**src/rtl/param_reg_file.sv**
```systemverilog
// -----------------------------------------------------------------------------
// param_reg_file
//
// Parametrised register file: DEPTH = 2**ADDR_W entries of DATA_W bits, with
// two read ports, one monitor read port and one strobe-qualified write port.
// A sequenced clear engine walks the array one entry per cycle and reports
// Busy while it runs; writes issued while Busy are dropped and flagged.
//
// Build option:
//   REGFILE_BYPASS_EN  when defined, a write that commits on the coming edge is
//                      forwarded combinationally to any read port whose address
//                      matches Write_Reg. When undefined, reads return the
//                      stored value until the edge.
//
// Ports:
//   CLK, RST_N           clock (rising edge) and asynchronous active-low reset
//   Write_Strobe         write-phase qualifier from the control FSM
//   RegWrite             write enable, effective only with Write_Strobe
//   Write_Reg            write address
//   Reg_Write_Data       write data
//   Read_Reg1/Read_Reg2  read port addresses
//   Reg_Data_Select      monitor port address
//   Clr_Start            request a sequential clear of all entries
//   Read_Data1/2         read port data (combinational)
//   Reg_Data             monitor port data (combinational)
//   Reg_Write_Data_Save  last data presented on a strobe
//   Busy                 clear engine active
//   Write_Drop           one-cycle pulse: a write was rejected while Busy
// -----------------------------------------------------------------------------
module param_reg_file #(
   parameter int DATA_W = 8,
   parameter int ADDR_W = 2
) (
   input  logic              CLK,
   input  logic              RST_N,
   input  logic              Write_Strobe,
   input  logic              RegWrite,
   input  logic [ADDR_W-1:0] Write_Reg,
   input  logic [DATA_W-1:0] Reg_Write_Data,
   input  logic [ADDR_W-1:0] Read_Reg1,
   input  logic [ADDR_W-1:0] Read_Reg2,
   input  logic [ADDR_W-1:0] Reg_Data_Select,
   input  logic              Clr_Start,
   output logic [DATA_W-1:0] Read_Data1,
   output logic [DATA_W-1:0] Read_Data2,
   output logic [DATA_W-1:0] Reg_Data,
   output logic [DATA_W-1:0] Reg_Write_Data_Save,
   output logic              Busy,
   output logic              Write_Drop
);

   localparam int DEPTH = 2 ** ADDR_W;

   typedef enum logic {
      ST_IDLE,
      ST_CLEAR
   } state_t;

   // ---------------------------------------------------------------------------
   // State
   // ---------------------------------------------------------------------------
   state_t            state_q, state_d;
   logic [ADDR_W-1:0] idx_q,   idx_d;
   logic [DATA_W-1:0] mem_q [DEPTH];
   logic [DATA_W-1:0] mem_d [DEPTH];
   logic [DATA_W-1:0] save_q,  save_d;
   logic              drop_q,  drop_d;

   logic busy;
   logic wr_req;
   logic wr_commit;

   assign busy      = (state_q == ST_CLEAR);
   assign wr_req    = Write_Strobe & RegWrite;
   // A write accepted on the same edge as Clr_Start still commits because the
   // engine only becomes Busy after that edge.
   assign wr_commit = wr_req & ~busy;

   // ---------------------------------------------------------------------------
   // Clear engine next-state logic
   // ---------------------------------------------------------------------------
   always_comb begin
      // NOTE: every always_comb output gets a default first so no path leaves
      // it unassigned, which would otherwise infer a latch.
      state_d = state_q;
      idx_d   = idx_q;
      case (state_q)
         ST_IDLE: begin
            // idx_q is already 0 here: it is reset to 0 and wraps to 0 on exit.
            if (Clr_Start) begin
               state_d = ST_CLEAR;
            end
         end
         ST_CLEAR: begin
            // Clr_Start is deliberately ignored here: no restart, no extension.
            if (idx_q == '1) begin
               state_d = ST_IDLE;
               idx_d   = '0;
            end else begin
               idx_d = idx_q + 1'b1;
            end
         end
         default: begin
            state_d = ST_IDLE;
            idx_d   = '0;
         end
      endcase
   end

   // ---------------------------------------------------------------------------
   // Array, capture register and drop flag next-state logic
   // ---------------------------------------------------------------------------
   always_comb begin
      for (int i = 0; i < DEPTH; i++) begin
         mem_d[i] = mem_q[i];
      end
      // A commit and a clear never coincide: commits need !busy, clears need busy.
      if (wr_commit) begin
         mem_d[Write_Reg] = Reg_Write_Data;
      end
      if (busy) begin
         mem_d[idx_q] = '0;
      end
   end

   always_comb begin
      // The capture register follows every strobe, even rejected or save-only ones.
      save_d = Write_Strobe ? Reg_Write_Data : save_q;
      drop_d = wr_req & busy;
   end

   // ---------------------------------------------------------------------------
   // Registers
   // ---------------------------------------------------------------------------
   // NOTE: sequential state uses non-blocking assignments so every flop samples
   // the pre-edge value of every other flop, independent of statement order.
   always_ff @(posedge CLK or negedge RST_N) begin
      if (!RST_N) begin
         state_q <= ST_IDLE;
         idx_q   <= '0;
         save_q  <= '0;
         drop_q  <= 1'b0;
      end else begin
         state_q <= state_d;
         idx_q   <= idx_d;
         save_q  <= save_d;
         drop_q  <= drop_d;
      end
   end

   // NOTE: the array is built from flops with asynchronous reset because every
   // entry must read 0 immediately on reset, including a reset that aborts a
   // clear in progress; a RAM macro could not provide that.
   always_ff @(posedge CLK or negedge RST_N) begin
      if (!RST_N) begin
         for (int i = 0; i < DEPTH; i++) begin
            mem_q[i] <= '0;
         end
      end else begin
         for (int i = 0; i < DEPTH; i++) begin
            mem_q[i] <= mem_d[i];
         end
      end
   end

   // ---------------------------------------------------------------------------
   // Read ports
   // ---------------------------------------------------------------------------
   function automatic logic [DATA_W-1:0] read_port(input logic [ADDR_W-1:0] addr);
`ifdef REGFILE_BYPASS_EN
      // Forward the data that will be stored on the coming edge.
      if (wr_commit && (addr == Write_Reg)) begin
         return Reg_Write_Data;
      end
`endif
      return mem_q[addr];
   endfunction

   always_comb begin
      Read_Data1 = read_port(Read_Reg1);
      Read_Data2 = read_port(Read_Reg2);
      Reg_Data   = read_port(Reg_Data_Select);
   end

   assign Reg_Write_Data_Save = save_q;
   assign Busy                = busy;
   assign Write_Drop          = drop_q;

endmodule

```
**config.mk**
```make
export PLATFORM = ihp-sg13g2
export DESIGN_NAME = param_reg_file
export DESIGN_NICKNAME = d
export VERILOG_FILES = /design/src/rtl/param_reg_file.sv
export SDC_FILE = /design/constraint.sdc
export NUM_CORES = 1
export LEC_CHECK = 0
export BUFFER_PORTS_ARGS = -buffer_cell sg13g2_buf_2
export CAP_MARGIN = 10
export CORE_MARGIN = 20
export CORE_UTILIZATION = 34
export DETAILED_ROUTE_END_ITERATION = 6
export GPL_ROUTABILITY_DRIVEN = 0
export PLACE_DENSITY_LB_ADDON = 0.12
export SKIP_LAST_GASP = 1
export SYNTH_ARGS = -nofsm -noshare
export SYNTH_HDL_FRONTEND = slang
export SYNTH_SLANG_ARGS = --single-unit
```
**constraint.sdc**
```tcl
create_clock -name CLK -period 0.9 [get_ports CLK]
set_input_delay 0.09 -clock CLK [delete_from_list [all_inputs] [get_ports CLK]]
set_output_delay 0.09 -clock CLK [all_outputs]
set_load 0.02 [all_outputs]
```
# Word-level counts from Yosys, hierarchy flattened
# Cells that the tools add are included.
word_totals:
  ff_bits: 44
  latch_bits: 0
  mem_bits_rw: 0
  mem_bits_ro: 0
  in_bits: 21
  word_cells: 50
  memories: 0
classes:
  addsub: 1
  mul: 0
  div_mod_pow: 0
  magnitude_cmp: 7
  eq_ne: 1
  shift: 0
  muxes: 20
  bitwise_logic: 11
  reduce_logical: 2
op_table:
  columns: ["operator", "count"]
  rows:
  - ["32-bit two-way mux", 2]
  - ["8-bit two-way mux", 8]
  - ["8-bit binary-select mux with 2-bit select", 3]
  - ["32-bit bitwise AND", 1]
  - ["32-bit bitwise mux", 1]
  - ["8-bit demux with 2-bit select", 2]
  - ["32-bit inverter", 1]
  - ["3-bit >= comparator, second input constant", 5]
  - ["2-bit inverter with 3-bit output", 5]
  - ["3-bit by 1-bit < comparator with 1-bit output, second input constant", 2]
  - ["1-bit bitwise AND", 3]
  - ["2-bit by 1-bit adder with 2-bit output, second input constant", 1]
  - ["2-bit == test, second input constant", 1]
  - ["1-bit logical AND", 2]
  - ["1-bit two-way mux", 2]
  - ["2-bit two-way mux", 1]
  - ["1-bit case mux with 2 select lines", 1]
  - ["1-bit inverter", 1]

# Longest topological paths before layout
# Gate-level depths: netlist of the first run.
depth:
  ltp_word: 9
  depth_mapped: 5
  ltp_nobuf: 3

# Worst setup path before layout of the first run
# Ideal clock, no wire load.
synth_path:
  kind: "register to register"
  from: "reg state_q, in the netlist Busy"
  to: "reg mem_q[24] (netlist name)"
  arrival_time_ps: 809
  required_ps: 782
  path_slack_ps: -27
  path_stages_with_launch: 6
  n_path_buf: 2
  cell_sequence: "dfrbpq_1 buf_16 nand3b_1 or3_1 buf_4 mux2_1"
synth_rtl:
  columns: ["item", "line_no", "text"]
  rows:
  - ["start: declaration", "62", "state_t state_q, state_d;"]
  - ["start signal: assignment", "144", "state_q <= state_d;"]
  - ["end signal: indexed assignment", "161", "mem_q[i] <= mem_d[i];"]
  - ["end: declaration", "64", "logic [DATA_W-1:0] mem_q [DEPTH];"]

==> flow_summary.json, run 1 <==
{
  "grtUsageTotal": 0.0563,
  "dieArea_mm2": 0.0242,
  "cts-root-buf": "buf_4",
  "irDropWorstVdd_mv": 7.53,
  "num_vias": 1686,
  "io_pins": 55,
  "layout_common_cells": "buf_2 (61), dfrbpq_1 (40), mux2_1 (40), and2_1 (25), mux4_1 (24)",
  "synthCells": 184,
  "wirelength_mm": 9.78,
  "ys_types": 21,
  "crit_type": "flop to flop",
  "drive_gt1_frac": 0.309,
  "drc": 0,
  "cp-start-kind": "flop",
  "grt_max_degree": 9,
  "relSlewSlack": 0.905,
  "layout_commonest_cell": "buf_2",
  "clk_latency_ps": 230,
  "min_from": "RegWrite",
  "worstPathMaxFanout": 8,
  "clkTransAtPathRegs_ps": 50,
  "finalCritPeriodShare": 0.977,
  "fin_crit_ps": 879,
  "hold_viol_final": 0,
  "syn_area_mm2": 0.00453,
  "port_buffers": 54,
  "comb_power_share": 0.276,
  "fmaxAchievable_ghz": 1.14,
  "rr_worst_depth": 4,
  "clkPwrFrac": 0.149,
  "synthesis.nets": 205,
  "power_per_cell_area_mw_per_mm2": 1120,
  "drv_cap": 0,
  "endpoint_kind": "flop",
  "yosysTopAreaCellShare": 0.475,
  "dr.first_iter.drc_count": 49,
  "die_w_um": 155,
  "internal-power_w": 0.00450,
  "p_switching_w": 0.00147,
  "clockBufferDepth": 2,
  "ys_seq_area_frac": 0.475,
  "cts-buffers-inserted": 9,
  "seq_power_share": 0.575,
  "num_rows": 29,
  "wl_per_cell_um": 36.4,
  "yosys.area.top_type": "dfrbpq_1",
  "setup_viol": 0,
  "tns_ps": 0,
  "dp_hpwl_mm": 7.36,
  "rsz0062_at_grt": "true",
  "syn_to_final_growth_pct": 17.7,
  "coreArea_mm2": 0.0126,
  "placed_cells": 252,
  "avgViaCountPerCell": 6.27,
  "initial_core_util": 0.359,
  "grt_pass1_vias": 1918,
  "fin_util": 0.423,
  "tightest_slew_ps": 238,
  "drv_fanout": 0,
  "whs_endpoint": "Write_Drop$_DFF_PN0_",
  "antenna_left": 0,
  "final-seq-area_mm2": 0.00216,
  "nWellTaps": 0,
  "fin_nets": 285,
  "cts_max_level": 3,
  "total_power_w": 0.00597,
  "p_sw_frac": 0.246,
  "fill_cells": 762,
  "hold_path.class": "input pin to flop",
  "hold_ws_ps": 42.5,
  "status": "complete, no violations",
  "slew_violations": 0,
  "grt_pass1_wl_mm": 14.5,
  "reg2reg_slack_ps": 20,
  "timing.rr.end": "mem_q[26]$_DFF_PN0_",
  "final.setup_skew_ps": 3.05,
  "reg2reg_from": "Busy$_DFF_PN0_",
  "n_antenna_cell": 0,
  "fin_cells": 269,
  "drt_first_pass_iters": 4,
  "cts_tree": "done",
  "avgSynthCellArea_um2": 24.6,
  "holdPathStages": 2,
  "cp.required_ps": 1010,
  "multiInputGateArea_mm2": 0.00213,
  "die_h_um": 155,
  "grt.overflow.total": 0,
  "holdBufCountCts": 0,
  "yosysWarnings": 1,
  "antenna_found_initial": 0,
  "netlist_top_cells_area": "dfrbpq_1 (48%), mux4_1 (20%), mux2_1 (16%)",
  "synth-seq-cells": 44,
  "cp.arrival_ps": 990,
  "leakage_nw": 484,
  "cts.sinks": 44
}
==> layer usage <==
| layer | routed length (µm) | up-vias | part of all wire | track usage |
|---|---|---|---|---|
| Metal5 | 0 | - | 0 | 0 |
| Metal1 | - | 900 | - | - |
| Metal3 | 4870 | 4 | 0.50 | 0.101 |
| Metal4 | 4 | 0 | 0.00041 | 0 |
| Metal2 | 4910 | 782 | 0.50 | 0.127 |
==> synth_stat cells <==
library cell and instances:
a21oi_1 9, and2_1 25, and3_1 1, buf_1 6
buf_16 1, buf_2 5, buf_4 2, buf_8 1
dfrbpq_1 44, inv_1 12, mux2_1 40, mux4_1 24
nand2_1 1, nand3_1 1, nand3b_1 3, nand4_1 2
nor2b_2 2, o21ai_1 1, or3_1 2, xnor2_1 1
xor2_1 1
==> worst max-delay path, stage by stage, from the launching register on <==
cell and delay (ps):
dfrbpq_2 220, nand3b_1 130, or3_1 160, buf_8 100
mux2_1 140
==> sequential cells by signal, indices dropped and copies added, names as in the netlist <==
| signal | flops |
|---|---|
| mem_q | 32 |
| Reg_Write_Data_Save | 8 |
| Write_Drop | 1 |
| Busy | 1 |
| idx_q | 2 |
==> stage by stage <==
stage / setup WS, ps / cell area (µm²)
final: 20.7 / 5340
after global routing: -35.3 / 5340
after CTS: 8.61 / 5310
after detailed placement: 25.7 / 5140
after global placement: 40.4 / 5130
after floorplan: 17.2 / 4540
==> power by group through the flow <==
stage          registers [W]  logic [W]  clock network (W)
2_1_floorplan        0.00342    0.00109                  0
3_3_place_gp         0.00346    0.00166                  0
3_5_place_dp         0.00347    0.00165                  0
4_1_cts              0.00343    0.00166           0.000905
5_1_grt              0.00348    0.00177           0.000977
6_report             0.00344    0.00165           0.000888
==> final cells by class <==
cell class              instances  area share
clock buffers                  12      0.0286
inverters                      12      0.0122
multi-input cells             113       0.399
clock inverters                 4     0.00408
flip-flops and latches         44       0.405
repair buffers                 84       0.151
==> kinds of logic after synthesis <==
group | after synthesis | synth area share
multiplexers | 64 | 0.362
AO/OA/AOI/OAI | 10 | 0.0200
buffers and inverters | 27 | 0.0556
XOR/XNOR | 2 | 0.00640
AND/OR/NAND/NOR | 37 | 0.0808
flip-flops | 44 | 0.475
==> worst max path at each step <==
stage / slack [ps] / end / cells past startpoint / startpoint
2_1_floorplan: 20 / mem_q[24]$_DFF_PN0_ / 5 / Busy$_DFF_PN0_
3_3_place_gp: 40 / mem_q[27]$_DFF_PN0_ / 4 / Busy$_DFF_PN0_
3_5_place_dp: 30 / mem_q[13]$_DFF_PN0_ / 4 / idx_q[0]$_DFFE_PN0P_
4_1_cts: 9 / mem_q[13]$_DFF_PN0_ / 4 / idx_q[0]$_DFFE_PN0P_
5_1_grt: -40 / mem_q[26]$_DFF_PN0_ / 4 / Busy$_DFF_PN0_
6_report: 20 / mem_q[26]$_DFF_PN0_ / 4 / Busy$_DFF_PN0_
==> what timing repair did <==
action,CTS,global route
gates resized for setup,0,5
setup endpoints to repair,0,31
setup buffers,0,1
Note: power is estimated with default switching activity, not from simulation.
==> inputs of run 2 (changes only) <==
CORE_MARGIN = 24   (was 20)
CTS_BUF_LIST = sg13g2_buf_16   (was default)
clock period = 1 ns   (was 0.9 ns; I/O delays follow)
==> flow_summary.json, run 2 (synthesis gave the netlist of run 1 again) <==
{
  "grt.overflow.total": 0,
  "drc": 0,
  "slew_violations": 0,
  "grt_use_metal4": 0,
  "total_power_w": 0.00639,
  "avgViaCountPerCell": 6.35,
  "wl_per_cell_um": 37.9,
  "leakage_nw": 482,
  "setup_viol": 0,
  "port_buffers": 54,
  "drt_first_pass_iters": 4,
  "clockBufferDepth": 2,
  "holdBufCountCts": 0,
  "grtUsageTotal": 0.0524,
  "antenna_found_initial": 0,
  "grt_pass1_vias": 1913,
  "dr.first_iter.drc_count": 99,
  "drv_fanout": 0,
  "metal2_length_mm": 4.97,
  "layout_commonest_cell": "buf_2",
  "num_vias": 1663,
  "die_h_um": 163,
  "drive_gt1_frac": 0.275,
  "relSlewSlack": 0.902,
  "cts_tree": "done",
  "dp_hpwl_mm": 7.45,
  "cts_max_level": 3,
  "irDropWorstVdd_mv": 9.19,
  "wirelength_mm": 9.92,
  "cp.arrival_ps": 980,
  "route.metal4.wl_um": 68,
  "power_per_cell_area_mw_per_mm2": 1160,
  "tns_ps": 0,
  "clk_latency_ps": 160,
  "fmaxAchievable_ghz": 1.07,
  "grt_max_degree": 9,
  "cp.required_ps": 1040,
  "finalCritPeriodShare": 0.932,
  "grt_pass1_wl_mm": 14.6,
  "multiInputGateArea_mm2": 0.00213,
  "hold_path.class": "input pin to flop",
  "cts.sinks": 44,
  "cts-root-buf": "buf_16",
  "wl_metal3_mm": 4.89,
  "final.setup_skew_ps": 2.70,
  "nWellTaps": 0,
  "status": "complete, no violations",
  "clkTransAtPathRegs_ps": 20,
  "grt-busiest-layer": "Metal2",
  "cts-buffers-inserted": 9,
  "crit_type": "flop to flop",
  "rsz0062_at_grt": "false",
  "n_antenna_cell": 0,
  "dieArea_mm2": 0.0267,
  "tightest_slew_ps": 246,
  "ctsResizeCount": 0,
  "fin_nets": 281,
  "hold_viol_final": 0,
  "antenna_left": 0,
  "cts_setup_buffers": 0,
  "gr-usage-metal2": 0.116,
  "coreArea_mm2": 0.0126,
  "die_w_um": 163,
  "initial_core_util": 0.359,
  "fill_cells": 748,
  "metal3_usage": 0.0952,
  "layout_common_cells": "buf_2 (59), dfrbpq_1 (44), mux2_1 (40), and2_1 (25), mux4_1 (24)",
  "regMostFlops": "mem_q",
  "endpoint_kind": "flop",
  "drv_cap": 0,
  "num_rows": 29,
  "worstPathMaxFanout": 8,
  "io_pins": 55,
  "cp-start-kind": "flop",
  "largest_reg_flops": 32,
  "fin_crit_ps": 932,
  "syn_to_final_growth_pct": 21.0,
  "final-seq-area_mm2": 0.00216
}
-- run 2: cell types whose count changed in the layout (fill, tap and decap cells not counted), sizes merged --
cell  change
buf       -7
-- run 2: through the flow --
| stage | util | setup WS, ps | instance area (µm²) | hold slack [ps] | instances |
|---|---|---|---|---|---|
| global route | 0.435 | 18.5 | 5490 | 131 | 262 |
| finish | 0.435 | 67.8 | 5490 | 135 | 262 |
| floorplan | - | 72.7 | 4530 | 197 | 184 |
| CTS | 0.435 | 54.2 | 5490 | 119 | 262 |
| detailed placement | 0.401 | 53.8 | 5060 | 290 | 249 |
| global placement | 0.401 | 73.2 | 5060 | 299 | 249 |
-- run 2: worst max-delay path, stage by stage, from the launching register on --
cell and delay [ps]:
dfrbpq_1 220, nand3b_1 130, or3_1 280, mux2_1 180
-- run 2: cell type report --
| type | count | share of cell area |
|---|---|---|
| Multi-Input combinational cell | 113 | 0.387 |
| Clock buffer | 9 | 0.0744 |
| Clock inverter | 4 | 0.00397 |
| Inverter | 12 | 0.0119 |
| Timing Repair Buffer | 80 | 0.130 |
| Sequential cell | 44 | 0.393 |
-- run 2: worst paths after layout --
check | endpoint | cells past startpoint | start | slack (ps)
max in group asynchronous | mem_q[16]$_DFF_PN0_ | 3 | RST_N | 550
worst max-delay path | mem_q[29]$_DFF_PN0_ | 3 | Busy$_DFF_PN0_ | 70
worst min-delay path | Write_Drop$_DFF_PN0_ | 2 | RegWrite | 130
worst min register to register | Reg_Write_Data_Save[1]$_DFFE_PN0P_ | 1 | Reg_Write_Data_Save[1]$_DFFE_PN0P_ | 310
worst max register to register | mem_q[29]$_DFF_PN0_ | 3 | Busy$_DFF_PN0_ | 70
min in group asynchronous | Reg_Write_Data_Save[7]$_DFFE_PN0P_ | 1 | RST_N | 170
-- run 2: layer usage --
| metal | vias to the layer above | part of all wire |
|---|---|---|
| Metal5 | - | 0 |
| Metal4 | 0 | 0.0069 |
| Metal3 | 10 | 0.49 |
| Metal2 | 771 | 0.50 |
| Metal1 | 882 | - |
-- run 2: where the power goes --
part / internal (W) / total, W / switching [W]
sequential: 0.00287 / 0.00310 / 0.000229
combinational: 0.000741 / 0.00139 / 0.000647
clock: 0.00132 / 0.00190 / 0.000583
==> inputs of run 3 (changes only) <==
CORE_ASPECT_RATIO = 0.7   (was default)
==> flow_summary.json, run 3 (synthesis gave the netlist of run 1 again) <==
{
  "coreArea_mm2": 0.0125,
  "status": "complete, no violations",
  "worstPathMaxFanout": 6,
  "syn_to_final_growth_pct": 21.4,
  "worst-path-stages": 5,
  "worst-path-buf-inv": 2,
  "finalCritPeriodShare": 0.934,
  "rr_worst_depth": 5,
  "clk_latency_ps": 160,
  "slew_violations": 0,
  "grt_pass1_wl_mm": 14.8,
  "wl_per_cell_um": 38.7,
  "die_w_um": 186,
  "grt_max_degree": 9,
  "largest_reg_flops": 32,
  "seq_power_share": 0.481,
  "hold_ws_ps": 138,
  "initial_core_util": 0.363,
  "design_area_mm2": 0.00550,
  "setup_viol": 0,
  "fin_crit_ps": 934,
  "final.setup_skew_ps": 2.22,
  "drv_fanout": 0,
  "grt.overflow.total": 0,
  "wirelength_mm": 10.1,
  "die_h_um": 145,
  "cts_setup_buffers": 0,
  "num_rows": 24,
  "critical_path.cell_chain": "buf_2, nand3b_1, buf_1, and2_1, mux2_1",
  "critPathSlowestCell": "dfrbpq_1",
  "timing.rr.end": "mem_q[22]$_DFF_PN0_",
  "cp.required_ps": 1040,
  "antenna_found_initial": 0,
  "layout_commonest_cell": "buf_2",
  "n_antenna_cell": 0,
  "reg2reg_slack_ps": 70,
  "endpoint_kind": "flop",
  "cp-start-kind": "flop",
  "clkTransAtPathRegs_ps": 20,
  "clockBufferDepth": 2,
  "p_sw_frac": 0.229,
  "cts-buffers-inserted": 9,
  "cts-root-buf": "buf_16",
  "antenna_left": 0,
  "num_vias": 1670,
  "leakage_nw": 477,
  "place_area_mm2": 0.00507,
  "tns_ps": 0,
  "drc": 0,
  "io_pins": 55,
  "dr.first_iter.drc_count": 80,
  "port_buffers": 54,
  "internal-power_w": 0.00496,
  "placed_cells": 247,
  "reg2reg_from": "Busy$_DFF_PN0_",
  "hold_viol_final": 0,
  "fin_nets": 279,
  "worstSetupStartpoint": "Busy$_DFF_PN0_",
  "grtUsageTotal": 0.0512,
  "worst_path_largest_cell_delay_ps": 240,
  "regMostFlops": "mem_q",
  "crit_type": "flop to flop",
  "tightest_slew_ps": 238,
  "relSlewSlack": 0.905,
  "cp.arrival_ps": 980,
  "fin_cells": 260,
  "avgViaCountPerCell": 6.42,
  "clkPwrFrac": 0.293,
  "drt_first_pass_iters": 4,
  "layout_common_cells": "buf_2 (60), dfrbpq_1 (44), mux2_1 (40), and2_1 (25), mux4_1 (24)",
  "drv_cap": 0,
  "dieArea_mm2": 0.0269,
  "cts_max_level": 3,
  "hold_path.class": "input pin to flop",
  "crit_family": "buffers and inverters",
  "drive_gt1_frac": 0.296,
  "p_switching_w": 0.00147,
  "cts_tree": "done",
  "fin_util": 0.440,
  "nWellTaps": 0,
  "rsz0062_at_grt": "false",
  "irDropWorstVdd_mv": 10.1,
  "fmaxAchievable_ghz": 1.07,
  "power_per_cell_area_mw_per_mm2": 1170,
  "dp_hpwl_mm": 7.46,
  "comb_power_share": 0.225,
  "critPathCapture": "mem_q[22]$_DFF_PN0_",
  "grt_pass1_vias": 1941,
  "cts.sinks": 44
}
-- run 3: changes by cell type in the layout (fill, tap and decap cells not counted), sizes merged --
| cell | change |
|---|---|
| buf | -2 |
-- run 3: area by class of cell --
class / instances / area, µm²
fill: 732 / 6990
sequential: 44 / 2160
multi-input combinational: 113 / 2130
timing repair buffer: 78 / 728
clock buffer: 9 / 408
inverter: 12 / 65.3
clock inverter: 4 / 21.8
-- run 3: per-layer routing --
layer | routed length [µm] | track usage | vias to the layer above
Metal1 | - | - | 888
Metal2 | 5180 | 0.117 | 778
Metal3 | 4850 | 0.0899 | 4
Metal4 | 36 | 0 | 0
Metal5 | 0 | 0 | -
-- run 3: power by group through the flow --
stage / Clock (W) / Sequential (W) / Combinational, W
floorplan: 0 / 0.00308 / 0.000979
global placement: 0 / 0.00311 / 0.00146
detailed placement: 0 / 0.00311 / 0.00145
CTS: 0.00191 / 0.00310 / 0.00145
global route: 0.00197 / 0.00314 / 0.00158
finish: 0.00189 / 0.00310 / 0.00145
-- run 3: how the worst min path moves through the flow --
stage | from | end | slack [ps] | cells past startpoint
2_1_floorplan | RST_N | Busy$_DFF_PN0_ | 200 | 0
3_3_place_gp | Reg_Write_Data_Save[7]$_DFFE_PN0P_ | Reg_Write_Data_Save[7]$_DFFE_PN0P_ | 310 | 1
3_5_place_dp | RegWrite | Write_Drop$_DFF_PN0_ | 300 | 2
4_1_cts | RegWrite | Write_Drop$_DFF_PN0_ | 120 | 2
5_1_grt | RegWrite | Write_Drop$_DFF_PN0_ | 130 | 2
6_report | RegWrite | Write_Drop$_DFF_PN0_ | 140 | 2
-- run 3: timing repair --
item                                    in CTS  in global routing
resized for setup                            0                  3
endpoints found under the setup margin       0                 16
hold buffers                                 0                  0
-- run 3: metrics by stage --
step / setup WS [ps] / total power [W]
floorplan: 72.7 / 0.00405
global placement: 55.4 / 0.00457
detailed placement: 41.2 / 0.00456
CTS: 30.7 / 0.00647
global route: 2.85 / 0.00669
finish: 65.8 / 0.00643
